--- src/rtl/fifo_unpacker_pkg.sv ---
`default_nettype none
// ============================================================================
// Module   : fifo_unpacker_pkg
// Brief    : State encoding and lane-geometry helpers for fifo_unpacker.
// Revision : 1.0 - initial release
// ============================================================================
package fifo_unpacker_pkg;

  typedef enum logic [1:0] {
    IDLE = 2'd0,
    WAIT = 2'd1,
    SEND = 2'd2
  } state_t;

  localparam int MIN_LANES = 2;

  function automatic int lane_count(input int data_width, input int out_width);
    return data_width / out_width;
  endfunction

  // Word must split into a whole number of lanes, and into at least two of them.
  function automatic bit widths_ok(input int data_width, input int out_width);
    return (out_width > 0) && (data_width % out_width == 0) &&
           (data_width / out_width >= MIN_LANES);
  endfunction

endpackage
`default_nettype wire

--- src/rtl/fifo_unpacker_if.sv ---
`default_nettype none
// ============================================================================
// Module   : fifo_unpacker_if
// Brief    : FIFO read side plus lane stream handshake of the unpacker.
// Revision : 1.0 - initial release
// ============================================================================
interface fifo_unpacker_if #(
  parameter int DATA_WIDTH  = 32,
  parameter int OUT_WIDTH   = 8,
  parameter int COUNT_WIDTH = 16
);

  logic [DATA_WIDTH-1:0]  fifo_q;
  logic                   fifo_empty;
  logic                   fifo_read_enable;
  logic [OUT_WIDTH-1:0]   out_data;
  logic                   out_valid;
  logic                   out_ready;
  logic                   out_last;
  logic [COUNT_WIDTH-1:0] words_sent;

  modport master (
    input  fifo_q, fifo_empty, out_ready,
    output fifo_read_enable, out_data, out_valid, out_last, words_sent
  );

  modport slave (
    output fifo_q, fifo_empty, out_ready,
    input  fifo_read_enable, out_data, out_valid, out_last, words_sent
  );

endinterface
`default_nettype wire

--- src/rtl/fifo_unpacker.sv ---
`default_nettype none
// ============================================================================
// Module   : fifo_unpacker
// Brief    : Pops FIFO words and emits them as OUT_WIDTH lanes (valid/ready).
// Revision : 1.0 - initial release
// ============================================================================
module fifo_unpacker
  import fifo_unpacker_pkg::*;
#(
  parameter int DATA_WIDTH  = 32,
  parameter int OUT_WIDTH   = 8,
  parameter int MSB_FIRST   = 1,
  parameter int COUNT_WIDTH = 16
) (
  input  wire logic        clock,
  input  wire logic        reset,
  fifo_unpacker_if.master  bus
);

  localparam int LANES  = lane_count(DATA_WIDTH, OUT_WIDTH);
  localparam int LANE_W = $clog2(LANES);
  localparam logic [LANE_W-1:0] C_LAST_LANE = LANE_W'(LANES - 1);

  generate
    if (!widths_ok(DATA_WIDTH, OUT_WIDTH)) begin : g_bad_widths
      $error("fifo_unpacker: DATA_WIDTH must be a multiple (>=2x) of OUT_WIDTH");
    end
  endgenerate

  state_t                 r_state;
  state_t                 w_next;
  logic [DATA_WIDTH-1:0]  r_hold;
  logic [LANE_W-1:0]      r_lane;
  logic [COUNT_WIDTH-1:0] r_words_sent;
  logic                   w_valid;
  logic                   w_read_enable;
  logic                   w_is_last;
  logic                   w_xfer;
  logic [OUT_WIDTH-1:0]   w_lane_data;

  generate
    if (MSB_FIRST != 0) begin : g_msb_first
      assign w_lane_data = r_hold[DATA_WIDTH - 1 - int'(r_lane) * OUT_WIDTH -: OUT_WIDTH];
    end else begin : g_lsb_first
      assign w_lane_data = r_hold[int'(r_lane) * OUT_WIDTH +: OUT_WIDTH];
    end
  endgenerate

  assign w_is_last = (r_lane == C_LAST_LANE);
  assign w_xfer    = w_valid && bus.out_ready;

  always_comb begin
    w_next        = r_state;
    w_valid       = 1'b0;
    w_read_enable = 1'b0;
    case (r_state)
      IDLE: begin
        w_read_enable = !bus.fifo_empty;
        if (!bus.fifo_empty) begin
          w_next = WAIT;
        end
      end
      WAIT: begin
        w_next = SEND;
      end
      SEND: begin
        w_valid = 1'b1;
        // Popping on the last transfer hides one cycle of FIFO read latency.
        if (w_xfer && w_is_last) begin
          if (!bus.fifo_empty) begin
            w_read_enable = 1'b1;
            w_next        = WAIT;
          end else begin
            w_next = IDLE;
          end
        end
      end
      default: begin
        w_next = IDLE;
      end
    endcase
    if (reset) begin
      w_read_enable = 1'b0;
    end
  end

  always_ff @(posedge clock) begin
    if (reset) begin
      r_state      <= IDLE;
      r_hold       <= '0;
      r_lane       <= '0;
      r_words_sent <= '0;
    end else begin
      r_state <= w_next;
      if (r_state == WAIT) begin
        r_hold <= bus.fifo_q;
        r_lane <= '0;
      end
      if (w_xfer) begin
        if (w_is_last) begin
          r_words_sent <= r_words_sent + COUNT_WIDTH'(1);
        end else begin
          r_lane <= r_lane + LANE_W'(1);
        end
      end
    end
  end

  assign bus.fifo_read_enable = w_read_enable;
  assign bus.out_valid        = w_valid;
  assign bus.out_last         = w_valid && w_is_last;
  assign bus.out_data         = w_valid ? w_lane_data : '0;
  assign bus.words_sent       = r_words_sent;

endmodule
`default_nettype wire

--- src/flat_wrapper.sv ---
// flat-port wrapper written by rule: the top's interface ports become plain ports
module fifo_unpacker_flat import fifo_unpacker_pkg::*;
#(
  parameter int DATA_WIDTH  = 32,
  parameter int OUT_WIDTH   = 8,
  parameter int MSB_FIRST   = 1,
  parameter int COUNT_WIDTH = 16
)
  (clock, reset, bus_fifo_q, bus_fifo_empty, bus_out_ready, bus_fifo_read_enable, bus_out_data, bus_out_valid, bus_out_last, bus_words_sent);
  fifo_unpacker_if #(.DATA_WIDTH(DATA_WIDTH), .OUT_WIDTH(OUT_WIDTH), .COUNT_WIDTH(COUNT_WIDTH)) bus_i ();
  input  wire logic clock;
  input  wire logic reset;
  input wire logic [$bits(bus_i.fifo_q)-1:0] bus_fifo_q;
  input wire logic [$bits(bus_i.fifo_empty)-1:0] bus_fifo_empty;
  input wire logic [$bits(bus_i.out_ready)-1:0] bus_out_ready;
  output wire logic [$bits(bus_i.fifo_read_enable)-1:0] bus_fifo_read_enable;
  output wire logic [$bits(bus_i.out_data)-1:0] bus_out_data;
  output wire logic [$bits(bus_i.out_valid)-1:0] bus_out_valid;
  output wire logic [$bits(bus_i.out_last)-1:0] bus_out_last;
  output wire logic [$bits(bus_i.words_sent)-1:0] bus_words_sent;
  assign bus_i.fifo_q = bus_fifo_q;
  assign bus_i.fifo_empty = bus_fifo_empty;
  assign bus_i.out_ready = bus_out_ready;
  assign bus_fifo_read_enable = bus_i.fifo_read_enable;
  assign bus_out_data = bus_i.out_data;
  assign bus_out_valid = bus_i.out_valid;
  assign bus_out_last = bus_i.out_last;
  assign bus_words_sent = bus_i.words_sent;
  fifo_unpacker #(.DATA_WIDTH(DATA_WIDTH), .OUT_WIDTH(OUT_WIDTH), .MSB_FIRST(MSB_FIRST), .COUNT_WIDTH(COUNT_WIDTH)) u_core (.clock(clock), .reset(reset), .bus(bus_i));
endmodule
--- config.mk ---
export PLATFORM = asap7
export DESIGN_NAME = fifo_unpacker_flat
export DESIGN_NICKNAME = d
export VERILOG_FILES = /design/src/rtl/fifo_unpacker_pkg.sv /design/src/rtl/fifo_unpacker_if.sv /design/src/rtl/fifo_unpacker.sv /design/src/flat_wrapper.sv
export SDC_FILE = /design/constraint.sdc
export NUM_CORES = 1
export LEC_CHECK = 0
export BUFFER_PORTS_ARGS = -buffer_cell BUFx2_ASAP7_75t_R
export CAP_MARGIN = 40
export CORE_ASPECT_RATIO = 0.8
export CORE_MARGIN = 0.75
export CORE_UTILIZATION = 55
export CORNER = BC
export DETAILED_ROUTE_END_ITERATION = 12
export HOLD_SLACK_MARGIN = 8.0
export PLACE_DENSITY = 0.82
export SYNTH_ARGS = -nofsm -noshare
export SYNTH_HDL_FRONTEND = slang
export SYNTH_SLANG_ARGS = --single-unit
--- constraint.sdc ---
# times in ps, capacitances in fF
create_clock -name clock -period 220 [get_ports clock]
set_input_delay 0 -clock clock [delete_from_list [all_inputs] [get_ports clock]]
set_output_delay 0 -clock clock [all_outputs]
set_load 10 [all_outputs]
--- asap7_excerpts/config.mk ---
# Some lines of asap7/config.mk
# A value set with ?= is a default, which the design's own settings replace.
export DONT_USE_CELLS          = *x1p*_ASAP7* *xp*_ASAP7*
export DONT_USE_CELLS          += SDF* ICG*
export PLACE_DENSITY ?= 0.60
export MIN_ROUTING_LAYER       ?= M2
export MIN_CLK_ROUTING_LAYER   ?= M4
export MAX_ROUTING_LAYER       ?= M7
--- asap7_excerpts/tech.lef ---
# Some lines of asap7/lef/asap7_tech_1x_201209.lef
LAYER M2
  TYPE ROUTING ;
  DIRECTION HORIZONTAL ;
  WIDTH 0.018 ;
  PITCH 0.045 0.036 ;
END M2
LAYER M3
  TYPE ROUTING ;
  DIRECTION VERTICAL ;
  PITCH 0.036 ;
  WIDTH 0.018 ;
END M3
LAYER M4
  TYPE ROUTING ;
  DIRECTION HORIZONTAL ;
  PITCH 0.048 ;
  WIDTH 0.024 ;
END M4
LAYER M5
  TYPE ROUTING ;
  DIRECTION VERTICAL ;
  PITCH 0.048 ;
  WIDTH 0.024 ;
END M5
LAYER M6
  TYPE ROUTING ;
  DIRECTION HORIZONTAL ;
  PITCH 0.064 ;
  WIDTH 0.032 ;
END M6
LAYER M7
  TYPE ROUTING ;
  DIRECTION VERTICAL ;
  PITCH 0.064 ;
  WIDTH 0.032 ;
  TYPE ROUTING ;
  DIRECTION VERTICAL ;
END M7
# Some lines of asap7/lef/asap7sc7p5t_28_R_1x_220121a.lef
SITE asap7sc7p5t
  CLASS CORE ;
  SIZE 0.054 BY 0.270 ;
END asap7sc7p5t
--- asap7_excerpts/setRC.tcl ---
# Some lines of asap7/setRC.tcl
# kohm/um and fF/um, for estimates until the routed wires are extracted.
set_layer_rc -layer M2 -resistance 4.62311E-02 -capacitance 1.84542E-01
set_layer_rc -layer M3 -resistance 3.63251E-02 -capacitance 1.53955E-01
set_layer_rc -layer M4 -resistance 2.03083E-02 -capacitance 1.89434E-01
set_layer_rc -layer M5 -resistance 1.93005E-02 -capacitance 1.71593E-01
set_layer_rc -layer M6 -resistance 1.18619E-02 -capacitance 1.76146E-01
set_layer_rc -layer M7 -resistance 1.25311E-02 -capacitance 1.47030E-01
set_wire_rc -signal -resistance 3.23151E-02 -capacitance 1.73323E-01
set_wire_rc -clock -resistance 5.13971E-02 -capacitance 1.44549E-01
--- asap7_excerpts/cells.lib ---
/* Parts of the Liberty data used for synthesis and timing (excerpt, values as in the source).
   Cells: for some kinds of gate, the type with the most instances after synthesis (run 1). It also
   covers part of the worst setup path after synthesis (run 1). Some of that path's arcs have their
   delay table, with only the index points near the path's slews and loads. The other tables are
   samples, cut to their first index points. All files have the units and conditions of the first.
   Other cells, attributes and tables are omitted. */
/* asap7/lib/NLDM/asap7sc7p5t_INVBUF_RVT_FF_nldm_220122.lib.gz */
library (asap7sc7p5t_INVBUF_RVT_FF_nldm_211120) {
  delay_model : table_lookup;
  capacitive_load_unit (1,ff);
  leakage_power_unit : "1pW";
  time_unit : "1ps";
  voltage_unit : "1V";
  nom_temperature : 0;
  nom_voltage : 0.77;
  operating_conditions (PVT_0P77V_0C) {
    process : 1;
    temperature : 0;
    voltage : 0.77;
  }
  lu_table_template (delay_template_7x7_x1) {
    variable_1 : input_net_transition;
    variable_2 : total_output_net_capacitance;
  }
  cell (BUFx3_ASAP7_75t_R) {
    area : 0.08748;
    pin (Y) {
      direction : output;
      function : "A";
      timing () {
        related_pin : "A";
        timing_sense : positive_unate;
        timing_type : combinational;
        cell_fall (delay_template_7x7_x1) {
          index_1 ("5, 10");
          index_2 ("5.76, 11.52");
          values ( \
            "16.5021, 21.2998", \
            "18.1104, 22.91" \
          );
        }
      }
    }
    pin (A) {
      direction : input;
      capacitance : 0.693513;
    }
  }
  cell (INVx1_ASAP7_75t_R) {
    area : 0.04374;
    leakage_power () {
      value : 32.6162;
    }
    pin (Y) {
      direction : output;
      function : "!A";
    }
    pin (A) {
      direction : input;
      capacitance : 0.683716;
    }
  }
}
/* asap7/lib/NLDM/asap7sc7p5t_OA_RVT_FF_nldm_211120.lib.gz */
library (asap7sc7p5t_OA_RVT_FF_nldm_211120) {
  lu_table_template (delay_template_7x7_x1) {
    variable_1 : input_net_transition;
    variable_2 : total_output_net_capacitance;
  }
  power_lut_template (power_template_7x7_x1) {
    variable_1 : input_transition_time;
    variable_2 : total_output_net_capacitance;
  }
  cell (OA211x2_ASAP7_75t_R) {
    area : 0.11664;
    leakage_power () {
      value : 109.87;
    }
    pin (Y) {
      direction : output;
      function : "(A1 * B * C) + (A2 * B * C)";
      internal_power () {
        related_pin : "C";
        when : "(!A1 * A2 * B)";
        rise_power (power_template_7x7_x1) {
          index_1 ("5, 10");
          index_2 ("1.44, 2.88");
          values ( \
            "0.241871, 0.248194", \
            "0.239628, 0.245737" \
          );
        }
      }
    }
    pin (A1) {
      direction : input;
      capacitance : 0.541166;
    }
    pin (A2) {
      direction : input;
      capacitance : 0.570419;
    }
    pin (B) {
      direction : input;
      capacitance : 0.437017;
    }
    pin (C) {
      direction : input;
      capacitance : 0.447261;
    }
  }
  cell (OAI21x1_ASAP7_75t_R) {
    area : 0.11664;
    pin (Y) {
      direction : output;
      function : "(!A1 * !A2) + (!B)";
      timing () {
        related_pin : "A1";
        timing_sense : negative_unate;
        timing_type : combinational;
        cell_rise (delay_template_7x7_x1) {
          index_1 ("5, 10, 20");
          index_2 ("0.72, 1.44");
          values ( \
            "7.6241, 9.54004", \
            "9.12952, 11.0154", \
            "11.6419, 13.9745" \
          );
        }
      }
    }
    pin (A1) {
      direction : input;
      capacitance : 1.23921;
    }
    pin (A2) {
      direction : input;
      capacitance : 1.07892;
    }
    pin (B) {
      direction : input;
      capacitance : 1.37889;
    }
  }
}
/* asap7/lib/NLDM/asap7sc7p5t_SIMPLE_RVT_FF_nldm_211120.lib.gz */
library (asap7sc7p5t_SIMPLE_RVT_FF_nldm_250407) {
  lu_table_template (delay_template_7x7) {
    variable_1 : input_net_transition;
    variable_2 : total_output_net_capacitance;
  }
  cell (AND3x2_ASAP7_75t_R) {
    area : 0.10206;
    pin (Y) {
      direction : output;
      function : "(A * B * C)";
      timing () {
        related_pin : "C";
        timing_sense : positive_unate;
        timing_type : combinational;
        cell_rise (delay_template_7x7) {
          index_1 ("5, 10, 20, 40");
          index_2 ("1.44, 2.88");
          values ( \
            "20.8595, 23.7911", \
            "21.5565, 24.4839", \
            "22.8341, 25.763", \
            "24.8464, 27.8319" \
          );
        }
      }
    }
    pin (A) {
      direction : input;
      capacitance : 0.654126;
    }
    pin (B) {
      direction : input;
      capacitance : 0.612335;
    }
    pin (C) {
      direction : input;
      capacitance : 0.645518;
    }
  }
  cell (NAND2x1_ASAP7_75t_R) {
    area : 0.08748;
    cell_leakage_power : 73.0228;
    leakage_power () {
      value : 73.0228;
    }
    pin (Y) {
      direction : output;
      function : "(!A) + (!B)";
    }
    pin (A) {
      direction : input;
      capacitance : 1.07898;
    }
    pin (B) {
      direction : input;
      capacitance : 1.08055;
    }
  }
  cell (OR3x1_ASAP7_75t_R) {
    area : 0.08748;
    pin (Y) {
      direction : output;
      function : "(A) + (B) + (C)";
      timing () {
        related_pin : "B";
        timing_sense : positive_unate;
        timing_type : combinational;
        cell_fall (delay_template_7x7) {
          index_1 ("10, 20, 40");
          index_2 ("0.72, 1.44, 2.88, 5.76");
          values ( \
            "20.2748, 22.8326, 27.0857, 34.4821", \
            "22.4748, 25.0305, 29.2927, 36.6892", \
            "25.9875, 28.6273, 33.0291, 40.5594" \
          );
        }
      }
    }
    pin (A) {
      direction : input;
      capacitance : 0.653695;
    }
    pin (B) {
      direction : input;
      capacitance : 0.613187;
    }
    pin (C) {
      direction : input;
      capacitance : 0.646268;
    }
  }
}
/* asap7/lib/NLDM/asap7sc7p5t_SEQ_RVT_FF_nldm_220123.lib */
library (asap7sc7p5t_SEQ_RVT_FF_nldm_220123) {
  lu_table_template (delay_template_7x7) {
    variable_1 : input_net_transition;
    variable_2 : total_output_net_capacitance;
  }
  power_lut_template (passive_power_template_7x1) {
    variable_1 : input_transition_time;
  }
  cell (DFFHQNx1_ASAP7_75t_R) {
    area : 0.2916;
    leakage_power () {
      value : 150.698;
    }
    pin (QN) {
      direction : output;
      function : "IQN";
      timing () {
        related_pin : "CLK";
        timing_sense : non_unate;
        timing_type : rising_edge;
        cell_fall (delay_template_7x7) {
          index_1 ("5, 10, 20");
          index_2 ("2.88, 5.76, 11.52");
          values ( \
            "41.5655, 50.4255, 65.2031", \
            "43.095, 51.954, 66.7169", \
            "45.8049, 54.6668, 69.46" \
          );
        }
      }
    }
    pin (CLK) {
      direction : input;
      capacitance : 0.52201;
      internal_power () {
        when : "(!D * !QN)";
        fall_power (passive_power_template_7x1) {
          index_1 ("5, 10");
          values ( \
            "0.729938, 0.724046" \
          );
        }
      }
    }
    pin (D) {
      direction : input;
      capacitance : 0.62135;
    }
    ff (IQN,IQNN) {
      clocked_on : "CLK";
      next_state : "!D";
    }
  }
}
======== Word level (Yosys, flattened, before mapping) ========
Index checks and enable logic that the tools add are counted.
cells by class
  shift-type cells ........................ 1
  multiplexer cells ....................... 13
  add/subtract/negate cells ............... 3
  eq/ne operators ......................... 5
  reductions and logical operators ........ 7
operator list
  cell                     number
  $shiftx A39 B32 Y8       1
  $add A16 B1 Y16 const B  1
  $mux W2                  5
  $mux W8                  1
  $pmux W2 S3              1
  $sub A5 B5 Y6 const A    1
  $mux W1                  5
  $eq A2 B2 Y1 const B     2
  $reduce_and A2 Y1        2
  $logic_and A1 B1 Y1      3
  $add A2 B1 Y2 const B    1
  $eq A2 B1 Y1 const B     1
  $logic_not A2 Y1         1
  $ne A2 B1 Y1 const B     1
  $ne A2 B2 Y1 const B     1
  $pmux W1 S2              1
  $logic_not A1 Y1         1
storage, ports and cells
  bits of input ports ..................... 36
  logic and storage cells ................. 33
  register bits after elaboration ......... 52

======== Depth between registers and ports, before layout ========
Gate-level depths: netlist (run 1).
  word-level depth ........................ 7
  depth in mapped cells ................... 7

======== Worst setup path after synthesis (run 1) ========
Ideal clock, no wire load.
  path type ............................... flip-flop to flip-flop
  start ................................... reg u_core.r_words_sent[4] (netlist: u_core.bus.words_sent[4])
  end ..................................... reg u_core.r_words_sent[15] (netlist: u_core.bus.words_sent[15])
  path buffers ............................ 1
  setup time .............................. 15.2 ps
  data arrival time ....................... 180.1 ps
  setup slack ............................. 24.7 ps
  clock period less this slack ............ 195.3 ps
  required time ........................... 204.8 ps
  stages on the path, launching flop included .. 7
  cell sequence ........................... DFFHQNx1 OR4x1 OR3x1 OR3x1 BUFx3 OAI21x1 AND3x2
on the way
  word-level cells in the longest chain between the ends .. 1
RTL lines
  item                    RTL line              text
  start, declared         fifo_unpacker.sv:34   logic [COUNT_WIDTH-1:0] r_words_sent;
  start signal, assigned  fifo_unpacker.sv:101  r_words_sent <= r_words_sent + COUNT_WIDTH'(1);
  $add A16 B1 Y16         fifo_unpacker.sv:101
Every way passes these cells.
A chain may end at the register's enable or synchronous reset.

======== Worst setup path in the final report (run 1) ========
  start ................................... reg u_core.r_lane[0]
  end ..................................... out bus_out_data[2]
on the way
  word-level cells in the longest chain between the ends .. 3
RTL lines
  item                    RTL line              text
  start, declared         fifo_unpacker.sv:33   logic [LANE_W-1:0] r_lane;
  start signal, assigned  fifo_unpacker.sv:103  r_lane <= r_lane + LANE_W'(1);
  $sub A5 B5 Y6           fifo_unpacker.sv:43   assign w_lane_data = r_hold[DATA_WIDTH - 1 - int'(r_lane) * OUT_WIDTH -: OUT_WIDTH];
  $shiftx A39 B32 Y8      fifo_unpacker.sv:43
  $mux W8                 fifo_unpacker.sv:112  assign bus.out_data = w_valid ? w_lane_data : '0;
  end, declared           flat_wrapper.sv:17    output wire logic [$bits(bus_i.out_data)-1:0] bus_out_data;
Every way passes these cells.

======== Use of the excerpt's cells after synthesis (run 1) ========
instances and area
  cell                           number  total area (sq um)
  DFFHQNx1                       52      15.163
  OA211x2                        49      5.715
  NAND2x1                        39      3.412
  INVx1                          37      1.618
  OR3x1                          12      1.050
  OAI21x1                        9       1.050
  AND3x2                         2       0.204
  BUFx3                          1       0.087
  types not in the excerpt (14)  82      7.859
  total                          283     36.158

======== Slew, load and delay along the worst setup path after synthesis (run 1) ========
Ideal clock, no wire load.
start of the path
  path type ............................... flip-flop to flip-flop
  launch clock arrival .................... 0.0 ps
arcs
  cell      pins     transitions  input transition (ps)  fanout  load capacitance (fF)  cell delay (ps)  arrival at the output (ps)
  DFFHQNx1  CLK->QN  rise->fall   0.0                    5       3.90                   43.2             43.2
  OR4x1     B->Y     fall->fall   29.5                   3       2.45                   34.9             78.1
  OR3x1     B->Y     fall->fall   18.9                   5       3.47                   30.6             108.7
  OR3x1     B->Y     fall->fall   22.0                   1       0.69                   22.7             131.4
  BUFx3     A->Y     fall->fall   8.6                    7       6.84                   18.6             150.0
  OAI21x1   A1->Y    fall->rise   14.5                   1       0.65                   10.0             160.0
  AND3x2    C->Y     rise->rise   11.9                   1       0.62                   20.1             180.1
at the end point
  data arrival time ....................... 180.1 ps
  required time ........................... 204.8 ps
  setup slack ............................. 24.7 ps

==> metrics, run 1 <==
Routed wire per std cell 1.57 um; Achievable Freq 4720 MHz; clock latency on the worst-skew pair 43 ps; CTS tree built; max-cap violations 0; Yosys reg bits 52; measured slew at the worst slew-check pin 83.3 ps; Remaining DRCs 0; port bufs 62; Worst R2R Setup Slack between 15 and 20 ps; total grt overflow 0; final-report hold violation count 0; CTS Buf Count 5; fraction of post-synthesis cell area in the top cell type by area 0.419; Layout area overhead 38.1%; Max-slew headroom 0.740; M4 GRT Util 0.0277; Worst R2R Path Depth 5; Die X between 10 and 15 um; setup TNS 0 ps; DP HPWL 476 um; Synth Instances 283; Mapped Avg Cell Area between 0.1 and 0.15 um2; WL M3 384 um; Total Routed Length 785 um; M3 GRT Util 0.214; Crit path required time about 220 ps; GRT Total Usage 0.107; Filler Cells Inserted between 200 and 300; cell accounting for the most synthesized area DFFHQNx1; CP startpoint kind flop; Initial Utilization 0.571; YS warnings 1; Slew Viols, Final 0; crit-path max FO 36; share of cells above drive strength 1 0.587; FP Rows 26; Final period util 0.963; vias per cell 6.23; CP arrival 212 ps; largest net degree at the start of global routing 37; H-tree depth 2; synth cell count leaders 52 x DFFHQNx1, 49 x OA211x2, 39 x NAND2x1; Primary FF master, synth DFFHQNx1; clk buf depth 2; GRT busiest layer M2; antenna fix cells 0; hold depth 6; Clock Skews 4.41 ps; WHS 8.62 ps; total power 0.744 mW; FF-to-FF Start u_core.bus.words_sent[5]$_SDFFE_PP0P_; RSZ-0062 raised after global routing false; post-synth cell types 22; register area share after synthesis 0.419; leakage 32.1 nW; Hold Crit Class input pin to flop; crit path capture bus_out_data[2]; DRT M2 WL 293 um; status completed; 1st-iter DRT viols 76; GR M2 Demand/Resource 0.245; Final Critical Period 212 ps; Post-DRT Antenna Nets 0; # clock sinks 52; Clk Tree Root Cell BUFx2; DP Area 41.4 um2; CORE AREA 63.3 um2; first-pass GRT wire length 1.30 mm; CP Capture Type output pin; synth top area cells DFFHQNx1 42%, OA211x2 16%, NAND2x1 9.4%; reg2reg end u_core.bus.words_sent[15]$_SDFFE_PP0P_; Post-Syn Nets ~320; Power Density 14900 mW/mm2; vias in the first global route ~3k; M4 WL post-DR 77 um; Crit Path Category flop to output pin; final net count 483; clk slew on worst S/H paths ~35 ps; crit path launch u_core.r_lane[0]$_SDFF_PP0_; endpoints failing setup 0; drt first pass iters 4; Vias ~3.1k; Die ar. 92.5 um2; Die Y roughly 9 um; I/O Pins 63; most common cell in the synthesized netlist DFFHQNx1; RD Place Congestion 0.552; Max VDD drop 4540 uV; post-route design area 49.9 um2; fraction of registers with async set/reset 0; Post-Syn Area 36.2 um2
## metrics by stage
step	instances	util	worst slack, ps
floorplan	283	-	24.7
global placement	386	0.654	22.1
detailed placement	386	0.654	18.7
CTS	497	0.784	5.90
global route	500	0.789	0.362
finish	500	0.789	8.11
## worst max-delay path: stages, from the launching register on
cell and delay [ps]:
DFFHQNx1 46, BUFx4f 35, NAND2x1 9, OA211x2 29, OA21x2 17, BUFx2 25
## area by class of cell
type | count | area [um2] | share of cell area
Inverter | 37 | 1.65 | 0.0330
Multi-Input combinational cell | 171 | 17.5 | 0.351
Clock inverter | 1 | 0.0729 | 0.00146
Clock buffer | 7 | 0.671 | 0.0134
Timing Repair Buffer | 180 | 13.3 | 0.267
Tap cell | 52 | 1.52 | 0.0304
Sequential cell | 52 | 15.2 | 0.304
## cells in the final DEF, fill, tap and decap left out, drive strengths merged
cell type and count:
BUF 187, NAND2 39, DFFHQN 52, OR5 1, AO22 1, AND4 1, OR4 6, OR2 3
OA21 8, OA211 49, AND3 9, AOI21 3, XNOR2 6, AO21 16, AND2 8, OR3 12
INV 38, OAI21 9
## power by group
part | internal [mW] | leakage (nW) | switching (mW)
sequential | 0.381 | 8.50 | 0.0112
combinational | 0.0956 | 23.1 | 0.0696
clock | 0.0707 | 0.538 | 0.116
## routing by layer
metal	part of all wire	up-vias
M1	-	1285
M5	0.038	0
M3	0.49	186
M6	0	0
M4	0.098	42
M2	0.37	1603
M7	0	-
## registers in the layout (all words and copies together), names as in the netlist
signal	count
u_core.bus.words_sent	16
u_core.r_hold	32
u_core.r_state	2
u_core.r_lane	2
## how the worst min path moves through the flow
| stage | startpoint | to | slack [ps] |
|---|---|---|---|
| finish | reset | u_core.r_state[1]$_SDFFE_PP0P_ | 9 |
| global route | bus_fifo_q[16] | u_core.r_hold[16]$_SDFFE_PP0P_ | 9 |
| global placement | reset | u_core.r_state[1]$_SDFFE_PP0P_ | 10 |
| CTS | bus_out_ready | u_core.r_lane[0]$_SDFF_PP0_ | -12 |
| detailed placement | reset | u_core.r_state[1]$_SDFFE_PP0P_ | 10 |
| floorplan | reset | u_core.r_state[1]$_SDFFE_PP0P_ | -5 |
## kinds of logic (layout without fill, tap and decap cells)
logic type | after synthesis | count (layout) | share of synthesized area
AO/OA/AOI/OAI | 86 | 86 | 0.262
AND/OR/NAND/NOR | 79 | 79 | 0.196
buffers and inverters | 60 | 225 | 0.0956
flip-flops | 52 | 52 | 0.419
XOR/XNOR | 6 | 6 | 0.0278
## timing repair
action | CTS | global route
endpoints found under the setup margin | 0 | 8
hold endpoints to repair | 51 | 3
setup buffers | 0 | 0
gates resized for setup | 0 | 4
hold buffers | 103 | 3
Note: power is estimated with default switching activity, not from simulation.
==> inputs of run 2 (changes only) <==
- ABC_AREA: not set -> 1
- CORE_UTILIZATION: 55 -> 56
==> run 2 against run 1 <==
Worst hold slack gained 1.7 ps; sequential power grew 1%; global-route usage grew 0.70 points; design area grew 7.5%; wire length grew 16%; critical path depth is the same.
==> metrics, run 2 <==
Clk Tree Root Cell BUFx2; vias in the first global route 3241 (+8.0%); setup TNS 0 ps (unchanged); max incr delay on CP 55 ps (+10 ps); RSZ-0062 raised after global routing false; # clock sinks 52 (unchanged); Cell Chain, Critical Path INVx2 -> NAND2x1 -> OA22x2 -> AOI21x1 -> BUFx2; Remaining DRCs 0 (unchanged); Final Critical Period 214 ps (+2.20 ps); most common cell after layout, fill and taps aside BUFx2; first-pass GRT wire length 1.45 mm (+12%); port bufs 62 (unchanged); register area share after synthesis 0.381 (-0.0384); DRT M2 WL 358 um (+22%); post-synthesis xor/xnor area fraction 0 (-0.0278); combinational family with the most area after synthesis compound AO/OA/AOI/OAI gates; clk slew on worst S/H paths 35 ps (about the same); most frequent cells in the layout 176 x BUFx2, 69 x NAND2x1, 51 x DFFHQNx1, 33 x OA211x2, 28 x NOR2x1; Worst R2R Path Depth 6 (+1); Yosys reg bits 52 (unchanged); CP startpoint kind flop; M4 WL post-DR 76 um (-1.3%); worst setup margin 5.91 ps (-2.20 ps); Layout area overhead 34.9%; cell accounting for the most synthesized area DFFHQNx1; Compound-Gate Fraction of Synth Area 0.276 (+0.0145); Achievable Freq 4670 MHz (-1.0%); Total Routed Length 914 um (+16%); Post-Syn Area 39.8 um2 (+10%); area share of fa/ha/maj cells after synthesis 0 (unchanged); CP Capture Type output pin; Setup WS pre-CTS 34.8 ps (+16.1 ps); hold depth 5 (-1); CTS tree built; CORE AREA 68.5 um2 (+8.2%); WHS 10.3 ps (+1.71 ps); post-synth cell types 23 (+4.5%); H-tree depth 2 (unchanged); fraction of post-synthesis cell area in the top cell type by area 0.381 (-0.0384); GRT Total Usage 0.114 (+0.00698); slowest CP cell DFFHQNx1; Max VDD drop 4390 uV (-3.2%); synth top area cells DFFHQNx1 38%, NAND2x1 15%, OA211x2 9.7%; CP arrival 214 ps (+2 ps); WL M3 446 um (+16%); status completed; total grt overflow 0 (unchanged); drt first pass iters 4 (unchanged); Final period util 0.973 (+0.00999); Mapped Avg Cell Area 0.127 um2 (-0.47%); Slew Viols, Final 0 (unchanged); max-cap violations 0 (unchanged); Die ar. 98.8 um2 (+6.8%); fraction of registers with async set/reset 0 (unchanged); Vias 3484 (+12%); Initial Utilization 0.581 (+0.00993); Post-Syn Nets 349 (+9.4%); vias per cell 6.52 (+4.7%); Clock Skews 4.80 ps (+0.387 ps); endpoints failing setup 0 (unchanged); Primary FF master, synth DFFHQNx1; Max-slew headroom 0.687 (-0.0530); Die Y 9.04 um (+3.3%); YS warnings 1 (unchanged); Power Density 13500 mW/mm2 (-9.7%); leakage 32.3 nW (+0.35%); 1st-iter DRT viols 66 (-13%); Post-DRT Antenna Nets 0 (unchanged); crit-path max FO 10 (-72%); simple-gate share of the synthesized area 0.272 (+0.0766); Synth Instances 313 (+11%); Routed wire per std cell 1.71 um (+9.0%); post-route design area 53.7 um2 (+7.5%); Die X 10.9 um (+3.4%); clk buf depth 2 (unchanged); FP Rows 27 (+3.8%); largest net degree at the start of global routing 36 (-2.7%); Most flops, register u_core.r_hold; Top delay family on crit path flip-flops; I/O Pins 63 (unchanged); DP HPWL 555 um (+17%); Largest register FFs 32 (unchanged); antenna fix cells 0 (unchanged); Crit path required time 220 ps (about the same); measured slew at the worst slew-check pin 100 ps (+17.0 ps); clock latency on the worst-skew pair 43 ps (about the same); share of cells above drive strength 1 0.508 (-0.0787); CTS Buf Count 5 (unchanged); final-report hold violation count 0 (unchanged); DP Area 45.1 um2 (+8.8%); final net count 515 (+6.6%); number of stages on the worst setup path 5 (unchanged); most common cell in the synthesized netlist NAND2x1; Buf/Inv on CP 2 (unchanged); Crit Path Category flop to output pin; RD Place Congestion 0.570 (+3.1%); Hold Crit Class input pin to flop; synth cell count leaders 70 x NAND2x1, 52 x DFFHQNx1, 33 x OA211x2
## run 2: cell types whose count changed after synthesis, sizes merged, moves of 6 or more
cell,change
XNOR2,-6
OR4,-6
OA21,-6
AOI21,+22
NOR2,+32
AND2,-7
NAND2,+34
OA22,+8
BUF,-7
INV,-7
OR3,-12
OA211,-16
## run 2: worst paths after layout
path / start / endpoint / slack (ps)
hold / removal: bus_fifo_q[4] / u_core.r_hold[4]$_SDFFE_PP0P_ / 10
setup reg to reg: u_core.r_state[0]$_SDFFE_PP0P_ / u_core.r_hold[3]$_SDFFE_PP0P_ / 31
setup / recovery: u_core.r_lane[1]$_SDFF_PP0_ / bus_out_data[3] / 6
hold reg to reg: u_core.bus.words_sent[5]$_SDFFE_PP0P_ / u_core.bus.words_sent[5]$_SDFFE_PP0P_ / 44
## run 2: report_power, final
part | total (mW) | internal, mW | switching, mW
clock | 0.163 | 0.0470 | 0.116
combinational | 0.162 | 0.0907 | 0.0712
sequential | 0.397 | 0.382 | 0.0155
total | 0.723 | 0.519 | 0.203
## run 2: kinds of logic (layout without fill, tap and decap cells)
group,after synthesis,after routing
compound gates,97,97
simple gates,118,118
buf+inv,46,213
flops,52,52
## run 2: area by class of cell
type	instances	area (um2)
multi-input cells	215	21.9
clock inverters	1	0.102
inverters	30	1.49
repair buffers	175	13.0
clock buffers	7	0.510
fillers	325	14.8
well taps	54	1.57
flip-flops and latches	52	15.2
## run 2: metal layers
layer / vias up / GRT usage / share of wire
M1: 1375 / - / -
M6: 0 / 0 / 0
M2: 1837 / 0.265 / 0.39
M3: 224 / 0.230 / 0.49
M7: - / 0 / 0
M5: 0 / 0.0347 / 0.035
M4: 48 / 0.0238 / 0.083
## run 2: metrics by stage
step	utilization	cells	power, mW
floorplan	-	313	0.495
global placement	0.658	417	0.519
detailed placement	0.658	417	0.519
CTS	0.777	528	0.714
global route	0.784	534	0.737
finish	0.784	534	0.723
## run 2: what timing repair did
item	CTS	global route
endpoints found under the setup margin	9	1
hold buffers	103	5
hold endpoints to repair	45	10
resized for setup	3	1
setup buffers	0	1
## run 2: tightest hold or removal path, cell delays in order
cell     delay, ps
BUFx2           10
BUFx2           12
BUFx2           12
OA211x2         20
BUFx2           13
